### config.mk
export PLATFORM = ihp-sg13g2
export DESIGN_NAME = mcu_el2_dccm_scrub_ctrl
export DESIGN_NICKNAME = d
export VERILOG_FILES = /design/src/rtl/mcu_el2_pkg.sv /design/src/rtl/mcu_el2_scrub_timer.sv /design/src/rtl/mcu_el2_dccm_scrub_ctrl.sv
export SDC_FILE = /design/constraint.sdc
export NUM_CORES = 1
export LEC_CHECK = 0
export ABC_AREA = 1
export BUFFER_PORTS_ARGS = -buffer_cell sg13g2_buf_2
export CAP_MARGIN = 10
export CORE_ASPECT_RATIO = 0.75
export CORE_MARGIN = 20
export CORE_UTILIZATION = 40
export CTS_BUF_LIST = sg13g2_buf_4 sg13g2_buf_8 sg13g2_buf_16
export CTS_CLUSTER_SIZE = 6
export DETAILED_ROUTE_END_ITERATION = 10
export PLACE_DENSITY_LB_ADDON = 0.12
export SYNTH_ARGS = -nofsm -noshare
export SYNTH_HDL_FRONTEND = slang
export SYNTH_SLANG_ARGS = --single-unit
### constraint.sdc
create_clock -name clk -period 2.1 [get_ports clk]
set_input_delay 0.105 -clock clk [delete_from_list [all_inputs] [get_ports clk]]
set_output_delay 0.105 -clock clk [all_outputs]
set_load 0.01 [all_outputs]
### src/rtl/mcu_el2_pkg.sv
// Shared types for the DCCM background ECC scrubber.
package mcu_el2_pkg;

  localparam int unsigned SCRUB_DW = 39;
  localparam int unsigned SCRUB_IW = 16;
  localparam int unsigned SCRUB_CW = 16;

  typedef enum logic [2:0] {
    SCRUB_IDLE,
    SCRUB_WAIT,
    SCRUB_RD_REQ,
    SCRUB_RD_WAIT,
    SCRUB_WB_REQ,
    SCRUB_ADV
  } mcu_el2_scrub_state_e;

  // ECC decode result for one returned read
  typedef struct packed {
    logic                sb;
    logic                db;
    logic [SCRUB_DW-1:0] data;
  } mcu_el2_scrub_rd_pkt_t;

  // Saturating increment for the error counter
  function automatic logic [SCRUB_CW-1:0] scrub_sat_inc(input logic [SCRUB_CW-1:0] v);
    return (v == {SCRUB_CW{1'b1}}) ? v : v + SCRUB_CW'(1);
  endfunction

endpackage

### src/rtl/mcu_el2_scrub_timer.sv
// Loadable down-counter pacing the scrubber between words.
module mcu_el2_scrub_timer
  import mcu_el2_pkg::*;
#(
  parameter int unsigned W = SCRUB_IW
) (
  input  logic         clk,
  input  logic         rst,
  input  logic         load,
  input  logic [W-1:0] load_val,
  input  logic         dec,
  output logic         zero_c
);

  logic [W-1:0] count;

  // Load takes priority; decrement stops at zero
  always_ff @(posedge clk) begin
    if (rst) begin
      count <= '0;
    end else if (load) begin
      count <= load_val;
    end else if (dec && (count != '0)) begin
      count <= count - W'(1);
    end
  end

  assign zero_c = (count == '0);

endmodule

### src/rtl/mcu_el2_dccm_scrub_ctrl.sv
// Background DCCM ECC scrubber: read every word, write back single-bit corrections.
module mcu_el2_dccm_scrub_ctrl
  import mcu_el2_pkg::*;
#(
  parameter int unsigned DEPTH = 4096,
  parameter int unsigned AW    = 12,
  parameter int unsigned DW    = 39
) (
  input  logic                clk,
  input  logic                rst,
  input  logic                scrub_en,
  input  logic [SCRUB_IW-1:0] scrub_interval,
  output logic                scrub_req,
  output logic                scrub_wr,
  output logic [AW-1:0]       scrub_addr,
  output logic [DW-1:0]       scrub_wr_data,
  input  logic                scrub_gnt,
  input  logic                rd_valid,
  input  logic                rd_sb_err,
  input  logic                rd_db_err,
  input  logic [DW-1:0]       rd_corr_data,
  input  logic                core_wr_en,
  input  logic [AW-1:0]       core_wr_addr,
  output logic [SCRUB_CW-1:0] sb_err_cnt,
  output logic                db_err,
  output logic [AW-1:0]       db_err_addr,
  output logic                pass_done,
  output logic                busy
);

  mcu_el2_scrub_state_e  state, state_d;
  mcu_el2_scrub_rd_pkt_t rd_pkt_c;

  logic                req_d, wr_d, db_err_d, pass_d, busy_d;
  logic                coll_flag, coll_d, coll_now_c;
  logic [AW-1:0]       addr_d, db_addr_d;
  logic [DW-1:0]       wr_data_d;
  logic [SCRUB_CW-1:0] cnt_d;
  logic                tmr_load, tmr_dec, tmr_zero_c;

  assign rd_pkt_c   = '{sb: rd_sb_err, db: rd_db_err, data: SCRUB_DW'(rd_corr_data)};
  assign coll_now_c = core_wr_en && (core_wr_addr == scrub_addr);

  mcu_el2_scrub_timer #(.W(SCRUB_IW)) u_timer (
    .clk      (clk),
    .rst      (rst),
    .load     (tmr_load),
    .load_val (scrub_interval),
    .dec      (tmr_dec),
    .zero_c   (tmr_zero_c)
  );

  // Next-state and next-output decode
  always_comb begin
    state_d   = state;
    addr_d    = scrub_addr;
    wr_data_d = scrub_wr_data;
    cnt_d     = sb_err_cnt;
    db_err_d  = 1'b0;
    db_addr_d = db_err_addr;
    pass_d    = 1'b0;
    coll_d    = coll_flag;
    tmr_load  = 1'b0;
    tmr_dec   = 1'b0;

    case (state)
      SCRUB_IDLE: begin
        if (scrub_en) begin
          state_d  = SCRUB_WAIT;
          tmr_load = 1'b1;
        end
      end
      SCRUB_WAIT: begin
        if (!scrub_en) begin
          state_d = SCRUB_IDLE;
        end else if (tmr_zero_c) begin
          state_d = SCRUB_RD_REQ;
        end else begin
          tmr_dec = 1'b1;
        end
      end
      SCRUB_RD_REQ: begin
        if (scrub_gnt) begin
          state_d = SCRUB_RD_WAIT;
          if (coll_now_c) coll_d = 1'b1;
        end
      end
      SCRUB_RD_WAIT: begin
        if (coll_now_c) coll_d = 1'b1;
        if (rd_valid) begin
          state_d = SCRUB_ADV;
          if (rd_pkt_c.db) begin
            db_err_d  = 1'b1;
            db_addr_d = scrub_addr;
          end else if (rd_pkt_c.sb) begin
            cnt_d = scrub_sat_inc(sb_err_cnt);
            // Core data written since the read is newer; skip the write-back
            if (!(coll_flag || coll_now_c)) begin
              wr_data_d = DW'(rd_pkt_c.data);
              state_d   = SCRUB_WB_REQ;
            end
          end
        end
      end
      SCRUB_WB_REQ: begin
        // A colliding core write beats a same-cycle grant
        if (coll_now_c) begin
          coll_d  = 1'b1;
          state_d = SCRUB_ADV;
        end else if (scrub_gnt) begin
          state_d = SCRUB_ADV;
        end
      end
      SCRUB_ADV: begin
        coll_d = 1'b0;
        if (scrub_addr == AW'(DEPTH - 1)) begin
          addr_d = '0;
          pass_d = 1'b1;
        end else begin
          addr_d = scrub_addr + AW'(1);
        end
        if (scrub_en) begin
          state_d  = SCRUB_WAIT;
          tmr_load = 1'b1;
        end else begin
          state_d = SCRUB_IDLE;
        end
      end
      default: state_d = SCRUB_IDLE;
    endcase

    req_d  = (state_d == SCRUB_RD_REQ) || (state_d == SCRUB_WB_REQ);
    wr_d   = (state_d == SCRUB_WB_REQ);
    busy_d = (state_d != SCRUB_IDLE);
  end

  // State and registered outputs
  always_ff @(posedge clk) begin
    if (rst) begin
      state         <= SCRUB_IDLE;
      scrub_req     <= 1'b0;
      scrub_wr      <= 1'b0;
      scrub_addr    <= '0;
      scrub_wr_data <= '0;
      sb_err_cnt    <= '0;
      db_err        <= 1'b0;
      db_err_addr   <= '0;
      pass_done     <= 1'b0;
      busy          <= 1'b0;
      coll_flag     <= 1'b0;
    end else begin
      state         <= state_d;
      scrub_req     <= req_d;
      scrub_wr      <= wr_d;
      scrub_addr    <= addr_d;
      scrub_wr_data <= wr_data_d;
      sb_err_cnt    <= cnt_d;
      db_err        <= db_err_d;
      db_err_addr   <= db_addr_d;
      pass_done     <= pass_d;
      busy          <= busy_d;
      coll_flag     <= coll_d;
    end
  end

endmodule
==> flow_summary.toml, run 1 <==
[cts]
cts_buffer_count = 17
clock-sinks = 104
clk_pin_slew_worst_paths_ps = 30
cts.path.max_buffers = 2
cts_repair_resize_count = 0
worstSkewPairLatency_ps = 290
tritoncts_clock_tree = "built"
cts-root-buf = "buf_8"
h_tree_levels = 4

[global_routing]
groute.usage.overall_pct = 7.34
number_of_global_route_vias_before_repair = 4960
grt-ovfl-total = 0
grt_start_max_net_pins = 17
grt_first_pass_wirelength_um = 32200
number_of_antenna_violations_at_the_first_check_in_global_routing = 0

[place]
placed_cells_incl_taps = 895
placement.io_buffers = 158
place.gp.congestion = 0.563
place_hpwl_um = 17100
detailed_place.area_sq_um = 11800

[layout]
drive_above_1_share_pct = 23.2
n_antenna_cell = 0
layout.nets = 1000
finish.instance_area_sq_um = 12700
layout.core_utilization_pct = 55.8
layout.cells.non_filler = 931
area_delta_synth_final_pct = 34.8

[worst_setup_path]
setup_crit_end_kind = "register"
timing.setup.critical_path_class = "register to register"
crit_path_max_incr_delay_ps = 210
timing.critical_path.fanout_max = 7
cp_slowest_cell = "dfrbpq_1"
cells_along_the_critical_path = "nor2_2, nand4_1, nor3_2, nand3_1, nor3_2, nand3_1, nor3_2, nand2_2, nand2_2, buf_1, nand2_2, a21oi_2"
critPathArrivalTime_ps = 2090
start_kind = "register"
cp_data_required_time_ps = 2260

[power]
power.leakage_nw = 693
p_per_area_nw_per_um2 = 379
max-vdd-ir-drop_v = 0.00882

[sta]
rel_slew_slack_pct = 90.2
drv_slew = 0
finalWorstPathRequiredPeriod_ps = 1930
fmax_mhz = 519
fanout_violations = 1
max_slew.worst_pin.slew_ps = 245
clock-skew-final_ps = 5.32
setup-violations-final = 0
report.final.hold_viol_count = 0
post-route-period-util_pct = 91.7

[floorplan]
floorplan.tapcells = 0
die_h_um = 173
die-area_sq_um = 37600
initial_utilization_pct = 41.4
io-pin-count = 159
core_area_sq_um = 22800
num_rows = 34
die_width_um = 217

[synthesis]
flip_flop_and_latch_count_after_synthesis = 104
ys_top_cells_by_area = "dfrbpq_1, a21oi_1, o21ai_1"
post_synth_instance_area_sq_um = 9430
post-synth-top-count-cell = "dfrbpq_1"
ys_seq_area_share_pct = 54.0
synth-main-ff-cell = "dfrbpq_1"
ys_types = 31
warning_count_from_the_yosys_run = 1
yosysTopAreaCell = "dfrbpq_1"
syn-instance-count = 613
yosysTopAreaCellShare_pct = 54.0
post_synth.cell_area_avg_sq_um = 15.4
ys_top_cells_by_count = "dfrbpq_1, inv_1, a21oi_1"

[route]
post_drt_wl_per_cell_um = 22.3
dr.first_iter.drc_count = 133
vias = 4720
detail-route-antenna-nets = 0
totalWireLength_um = 20800
metal3RoutedLength_um = 9220
detail_route.first_pass.iterations = 4
post-route-drc-count = 0
detail_route.wirelength.metal2_um = 11400
route.detailed.vias_per_inst = 5.07
routed.top_layer = "Metal4"
routed-wl-metal4_um = 129

[min_path]
hold_path.class = "input pin to register"

[run_status]
violations = "fanout limit"
outcome = "complete, but fails checks"

[job]
max_cap_violations = 0
[power breakdown]
part	total, W	internal, W	switching (W)
sequential	0.00275	0.00273	0.0000233
combinational	0.000338	0.000152	0.000185
clock	0.00173	0.00115	0.000579
total	0.00482	0.00403	0.000788
[sequential cells by signal, indices dropped and copies added, names as in the netlist, 3 cells and up]
| name | cells |
|---|---|
| db_err_addr | 12 |
| scrub_addr | 12 |
| u_timer.count | 16 |
| state | 3 |
| scrub_wr_data | 39 |
| sb_err_cnt | 16 |
[final timing paths]
check | depth (start not counted) | start | slack [ps] | end
worst max-delay path | 12 | u_timer.count[0] | 170 | u_timer.count[10]
worst min-delay path | 3 | rd_corr_data[10] | 20 | scrub_wr_data[10]
worst max register to register | 12 | u_timer.count[0] | 170 | u_timer.count[10]
worst min register to register | 2 | scrub_wr_data[37] | 280 | scrub_wr_data[37]
[stage by stage]
step	TNS, ps	hold WS (ps)	worst slack, ps	total power, W
after CTS	0	1.23	125	0.00486
after global routing	-4.85	1.11	-4.85	0.00497
after floorplan	0	246	419	0.00299
after detailed placement	0	278	130	0.00309
final	0	21.5	173	0.00482
after global placement	0	274	207	0.00309
[logic make-up after synthesis]
family	synth area share, %
flops	54.0
compound gates	15.8
xor+xnor	1.85
buf+inv	8.33
other cells	0.0769
simple gates	19.9
[placed cells by master, fill, tap and decap left out, types with 3 or more instances in the layout]
| master | Yosys | routed |
|---|---|---|
| buf_2 | 0 | 161 |
| inv_1 | 97 | 105 |
| dfrbpq_1 | 104 | 104 |
| tiehi | 1 | 104 |
| a21oi_1 | 75 | 75 |
| o21ai_1 | 67 | 67 |
| nand2_1 | 49 | 49 |
| nor2_1 | 48 | 48 |
| buf_1 | 22 | 44 |
| nor3_1 | 30 | 30 |
| nand3_1 | 19 | 19 |
| nor2b_1 | 16 | 16 |
| buf_16 | 0 | 16 |
| nand2b_1 | 15 | 15 |
| nand2_2 | 14 | 14 |
| a21oi_2 | 11 | 11 |
| xnor2_1 | 10 | 10 |
| dlygate4sd3_1 | 0 | 9 |
| nand4_1 | 7 | 7 |
| nor3_2 | 4 | 4 |
| a22oi_1 | 4 | 4 |
| nand2b_2 | 3 | 3 |
| nand3b_1 | 3 | 3 |
| buf_8 | 2 | 3 |
[final cells by class]
cell class,count,area [sq um]
Clock buffer,17,749
Clock inverter,8,43.5
Fill cell,1311,10100
Inverter,98,535
Multi-Input combinational cell,383,3550
Sequential cell,104,5090
Tie cell,104,755
Timing Repair Buffer,217,1990
[worst max-delay path: cells and delay by family, from the launching register on]
kind	cells	cell delay [ps]
AOI/OAI and AO/OA	1	70
buffers and inverters	1	180
DFF	1	210
and+or+nand+nor	10	1330
[per-layer routing]
metal	vias up	track usage, %
Metal1	2596	-
Metal5	-	0
Metal2	2084	18.0
Metal3	40	12.0
Metal4	0	0
[what timing repair did]
action                                  CTS  global route
endpoints found under the hold margin    10             1
setup buffers                             0             2
endpoints found under the setup margin    0            10
hold buffers                              8             1
No activity file was read; power rests on OpenSTA's default activity.
==> run 2, diff against run 1 <==
PLACE_DENSITY_LB_ADDON = 0.2   (was 0.12)
SLEW_MARGIN = 5   (was default)
==> flow_summary.toml, run 2 (synthesis results as in run 1) <==
[route]
metal3RoutedLength_um = 9370
routed-wl-metal4_um = 152
post_drt_wl_per_cell_um = 22.1
detail_route.first_pass.iterations = 4
vias = 4728
dr.first_iter.drc_count = 189
post-route-drc-count = 0
route.detailed.vias_per_inst = 5.09
detail-route-antenna-nets = 0
detail_route.wirelength.metal2_um = 10900
totalWireLength_um = 20500

[global_routing]
number_of_antenna_violations_at_the_first_check_in_global_routing = 0
grt_first_pass_wirelength_um = 31700
groute.usage.overall_pct = 7.24
grt-ovfl-total = 0
number_of_global_route_vias_before_repair = 4931
grt_start_max_net_pins = 17

[cts]
h_tree_levels = 4
cts.path.max_buffers = 2
worstSkewPairLatency_ps = 300
cts_buffer_count = 17
cts_repair_resize_count = 0
clk_pin_slew_worst_paths_ps = 30
cts-root-buf = "buf_8"
tritoncts_clock_tree = "built"
clock-sinks = 104

[place]
dpl_worst_slack_ps = 174
placement.io_buffers = 158
placed_cells_incl_taps = 890
place.gp.congestion = 0.563
place_hpwl_um = 16800

[worst_setup_path]
worst_r2r_endpoint = "u_timer.count[1]"
worst-r2r-cell-count = 14
worstSetupStartpoint = "u_timer.count[0]"
start_kind = "register"
setup_crit_end_kind = "register"
regToRegSetupSlack_ps = 200
critPathArrivalTime_ps = 2070
cp_data_required_time_ps = 2270
timing.setup.critical_path_class = "register to register"
worst_r2r_startpoint = "u_timer.count[0]"
timing.critical_path.fanout_max = 7

[sta]
setup-violations-final = 0
rel_slew_slack_pct = 88.5
report.final.hold_viol_count = 0
clock-skew-final_ps = 7.51
finalWorstSetupSlack_ps = 204
max_slew.worst_pin.slew_ps = 288
drv_slew = 0
setup_tns_ps = 0
fanout_violations = 1
finalWorstPathRequiredPeriod_ps = 1900
final.hold.worst_slack_ps = 18.3
fmax_mhz = 527
post-route-period-util_pct = 90.3

[floorplan]
floorplan.tapcells = 0
die_width_um = 217
die-area_sq_um = 37600
num_rows = 34
io-pin-count = 159
core_area_sq_um = 22800
die_h_um = 173
initial_utilization_pct = 41.4

[min_path]
launch_point_of_the_worst_hold_path = "rd_corr_data[14]"
hold_path.class = "input pin to register"
whs_endpoint = "scrub_wr_data[14]"
min_delay_path_depth = 3

[power]
power.leakage_nw = 692
max-vdd-ir-drop_v = 0.00453
p_per_area_nw_per_um2 = 380

[layout]
n_antenna_cell = 0
area_delta_synth_final_pct = 34.7
most-common-layout-cells = "buf_2, inv_1, dfrbpq_1, tiehi, a21oi_1"
layout.cells.non_filler = 929
layout.nets = 998
layout.cells.most_common = "buf_2"
number_of_flip_flops_in_the_largest_register = 39
drive_above_1_share_pct = 23.4
layout_top_registers = "scrub_wr_data x39, sb_err_cnt x16, u_timer.count x16"
top_register_by_number_of_flip_flops = "scrub_wr_data"
num-fill-cells = 1322

[job]
max_cap_violations = 0

[run_status]
outcome = "complete, but fails checks"
violations = "fanout limit"
-- run 2: critical path: stages, from the launching register on --
cell      delay, ps
dfrbpq_1        210
nor2_2          100
nand4_1         140
buf_2           120
nor3_2          120
nand3_1         120
buf_4           100
nor3_2          110
nand3_1         140
nor3_2          150
nand2_2          70
nand2_2          50
buf_1           170
nand2_1          80
a21oi_1          80
-- run 2: area by class of cell --
cell class | instances | area [sq um] | share of cell area (%)
repair buffers | 215 | 1980 | 15.6
multi-input cells | 383 | 3550 | 27.9
clock inverters | 8 | 43.5 | 0.343
flip-flops and latches | 104 | 5090 | 40.1
clock buffers | 17 | 749 | 5.90
tie cells | 104 | 755 | 5.94
inverters | 98 | 535 | 4.21
-- run 2: repair_timing --
item	4_1_cts	5_1_grt
hold buffers	8	3
setup endpoints to repair	0	14
setup buffers	0	3
hold endpoints to repair	8	3
-- run 2: through the flow --
step	cell area (sq um)	utilization, %	power, W
3_5_place_dp	11700	51.4	0.00309
4_1_cts	12600	55.5	0.00486
2_1_floorplan	10200	-	0.00299
3_3_place_gp	11700	51.4	0.00308
5_1_grt	12700	55.8	0.00500
6_report	12700	55.8	0.00483
-- run 2: worst max-delay path by stage --
stage,endpoint,slack (ps),cells after the start
after CTS,u_timer.count[1],160,12
final,u_timer.count[1],200,14
after global routing,u_timer.count[0],-3,14
after detailed placement,u_timer.count[1],170,12
after floorplan,u_timer.count[9],420,12
after global placement,u_timer.count[14],260,13
-- run 2: report_power, final --
part / total [W] / internal [W] / switching, W
Sequential: 0.00275 / 0.00273 / 0.0000224
Combinational: 0.000344 / 0.000159 / 0.000184
Clock: 0.00174 / 0.00115 / 0.000587
Total: 0.00483 / 0.00404 / 0.000794
-- run 2: layer usage --
| metal | share of wire [%] | track usage (%) | up-vias |
|---|---|---|---|
| Metal1 | - | - | 2592 |
| Metal2 | 53 | 17.4 | 2088 |
| Metal3 | 46 | 12.1 | 46 |
| Metal4 | 0.74 | 0 | 2 |
| Metal5 | 0.15 | 0 | - |
==> run 3, diff against run 2 <==
CTS_BUF_LIST = sg13g2_buf_16   (was sg13g2_buf_4 sg13g2_buf_8 sg13g2_buf_16)
==> flow_summary.toml, run 3 (synthesis results as in run 1) <==
[run_status]
outcome = "complete, but fails checks"
violations = "fanout limit"

[min_path]
hold_path.class = "input pin to register"

[sta]
setup_tns_ps = 0
max_slew.worst_pin.slew_ps = 286
setup-violations-final = 0
fmax_mhz = 528
fanout_violations = 1
post-route-period-util_pct = 90.2
report.final.hold_viol_count = 0
finalWorstPathRequiredPeriod_ps = 1890
final.hold.worst_slack_ps = 91.9
drv_slew = 0
rel_slew_slack_pct = 88.6
clock-skew-final_ps = 8.06
finalWorstSetupSlack_ps = 206

[place]
place_hpwl_um = 16800
dpl_worst_slack_ps = 174
place.gp.congestion = 0.563
placement.io_buffers = 158

[worst_setup_path]
cells_along_the_critical_path = "nor2_2, nand4_1, buf_2, nor3_2, nand3_1, buf_4, nor3_2, nand3_1, nor3_2, nand2_2, nand2_2, buf_1, nand2_1, a21oi_1"
timing.setup.critical_path_class = "register to register"
critical_path.most_common_cell = "nor3_2"
setup_crit_end_kind = "register"
crit_family = "simple AND/OR/NAND/NOR gates"
cp_data_required_time_ps = 2190
cp.buffers_inverters = 3
start_kind = "register"
cp_slowest_cell = "dfrbpq_1"
crit_path_max_incr_delay_ps = 210
regToRegSetupSlack_ps = 210
critPathArrivalTime_ps = 1980
timing.critical_path.fanout_max = 7

[floorplan]
core_area_sq_um = 22800
initial_utilization_pct = 41.4
die_width_um = 217
die-area_sq_um = 37600
num_rows = 34
die_h_um = 173
io-pin-count = 159
floorplan.tapcells = 0

[layout]
n_antenna_cell = 0
most-common-layout-cells = "buf_2, inv_1, dfrbpq_1, tiehi, a21oi_1"
number_of_flip_flops_in_the_largest_register = 39
drive_above_1_share_pct = 23.6
layout.nets = 988
area_delta_synth_final_pct = 33.2
layout.core_utilization_pct = 55.2
num-fill-cells = 1333
layout.cells.most_common = "buf_2"
layout_top_registers = "scrub_wr_data x39, sb_err_cnt x16, u_timer.count x16"
register_area_sq_um = 5090
multi_input_area_sq_um = 3550
top_register_by_number_of_flip_flops = "scrub_wr_data"

[power]
seq_power_share_pct = 56.8
power_share_of_the_combinational_group_pct = 6.8
p_per_area_nw_per_um2 = 386
power.leakage_nw = 697
swShare_pct = 16.3
p_int_w = 0.00406
max-vdd-ir-drop_v = 0.00615
net-switching-power_w = 0.000790
power.share.clock_pct = 36.4
fin_total_pwr_w = 0.00485

[route]
post_drt_wl_per_cell_um = 22.1
dr.first_iter.drc_count = 167
vias = 4670
post-route-drc-count = 0
detail_route.first_pass.iterations = 4
route.detailed.vias_per_inst = 5.08
totalWireLength_um = 20300
detail-route-antenna-nets = 0

[cts]
cts_repair_resize_count = 0
cts-root-buf = "buf_16"
clock-sinks = 104
cts_buffer_count = 17
worstSkewPairLatency_ps = 220
cts.path.max_buffers = 2
tritoncts_clock_tree = "built"
h_tree_levels = 4
clk_pin_slew_worst_paths_ps = 30

[global_routing]
grt-ovfl-total = 0
number_of_antenna_violations_at_the_first_check_in_global_routing = 0
grt_first_pass_wirelength_um = 31500
number_of_global_route_vias_before_repair = 4903
groute.usage.overall_pct = 7.19
grt_start_max_net_pins = 17

[job]
max_cap_violations = 0
[run 3: cell types whose count changed in the layout (fill, tap and decap cells not counted), sizes merged]
cell / change
dlygate4sd3: -10
[run 3: per-stage QoR]
| stage | std cells | instance area (sq um) |
|---|---|---|
| global route | 919 | 12600 |
| floorplan | 716 | 10200 |
| detailed placement | 890 | 11700 |
| CTS | 915 | 12500 |
| finish | 919 | 12600 |
| global placement | 890 | 11700 |
[run 3: final cells by class]
type | instances | area share, %
clock buffers | 17 | 6.14
clock inverters | 8 | 0.347
inverters | 98 | 4.26
multi-input cells | 383 | 28.2
flip-flops and latches | 104 | 40.6
tie cells | 104 | 6.01
repair buffers | 205 | 14.5
[run 3: worst paths after layout]
path / startpoint / to / depth (start not counted)
setup / recovery: u_timer.count[0] / u_timer.count[1] / 14
hold reg to reg: scrub_wr_data[26] / scrub_wr_data[26] / 2
setup reg to reg: u_timer.count[0] / u_timer.count[1] / 14
hold / removal: rd_corr_data[16] / scrub_wr_data[16] / 3
[run 3: power groups by stage]
stage	Sequential, W	Combinational (W)	Clock, W
floorplan	0.00277	0.000223	0
global placement	0.00277	0.000310	0
detailed placement	0.00278	0.000314	0
CTS	0.00275	0.000316	0.00181
global route	0.00275	0.000372	0.00189
finish	0.00275	0.000332	0.00176
[run 3: tightest hold or removal path: cells and delay by family]
family,cells,cell delay (ps)
AOI/OAI and AO/OA,2,110
buffers and inverters,1,60
[run 3: per-layer routing]
layer	wire length, um	GRT usage (%)
Metal2	10700	17.3
Metal3	9350	12.0
Metal4	229	0
Metal5	32	0
[run 3: timing repair]
action | CTS | global route
setup buffers | 0 | 3
hold buffers | 0 | 1
endpoints found under the setup margin | 0 | 14
endpoints found under the hold margin | 0 | 1
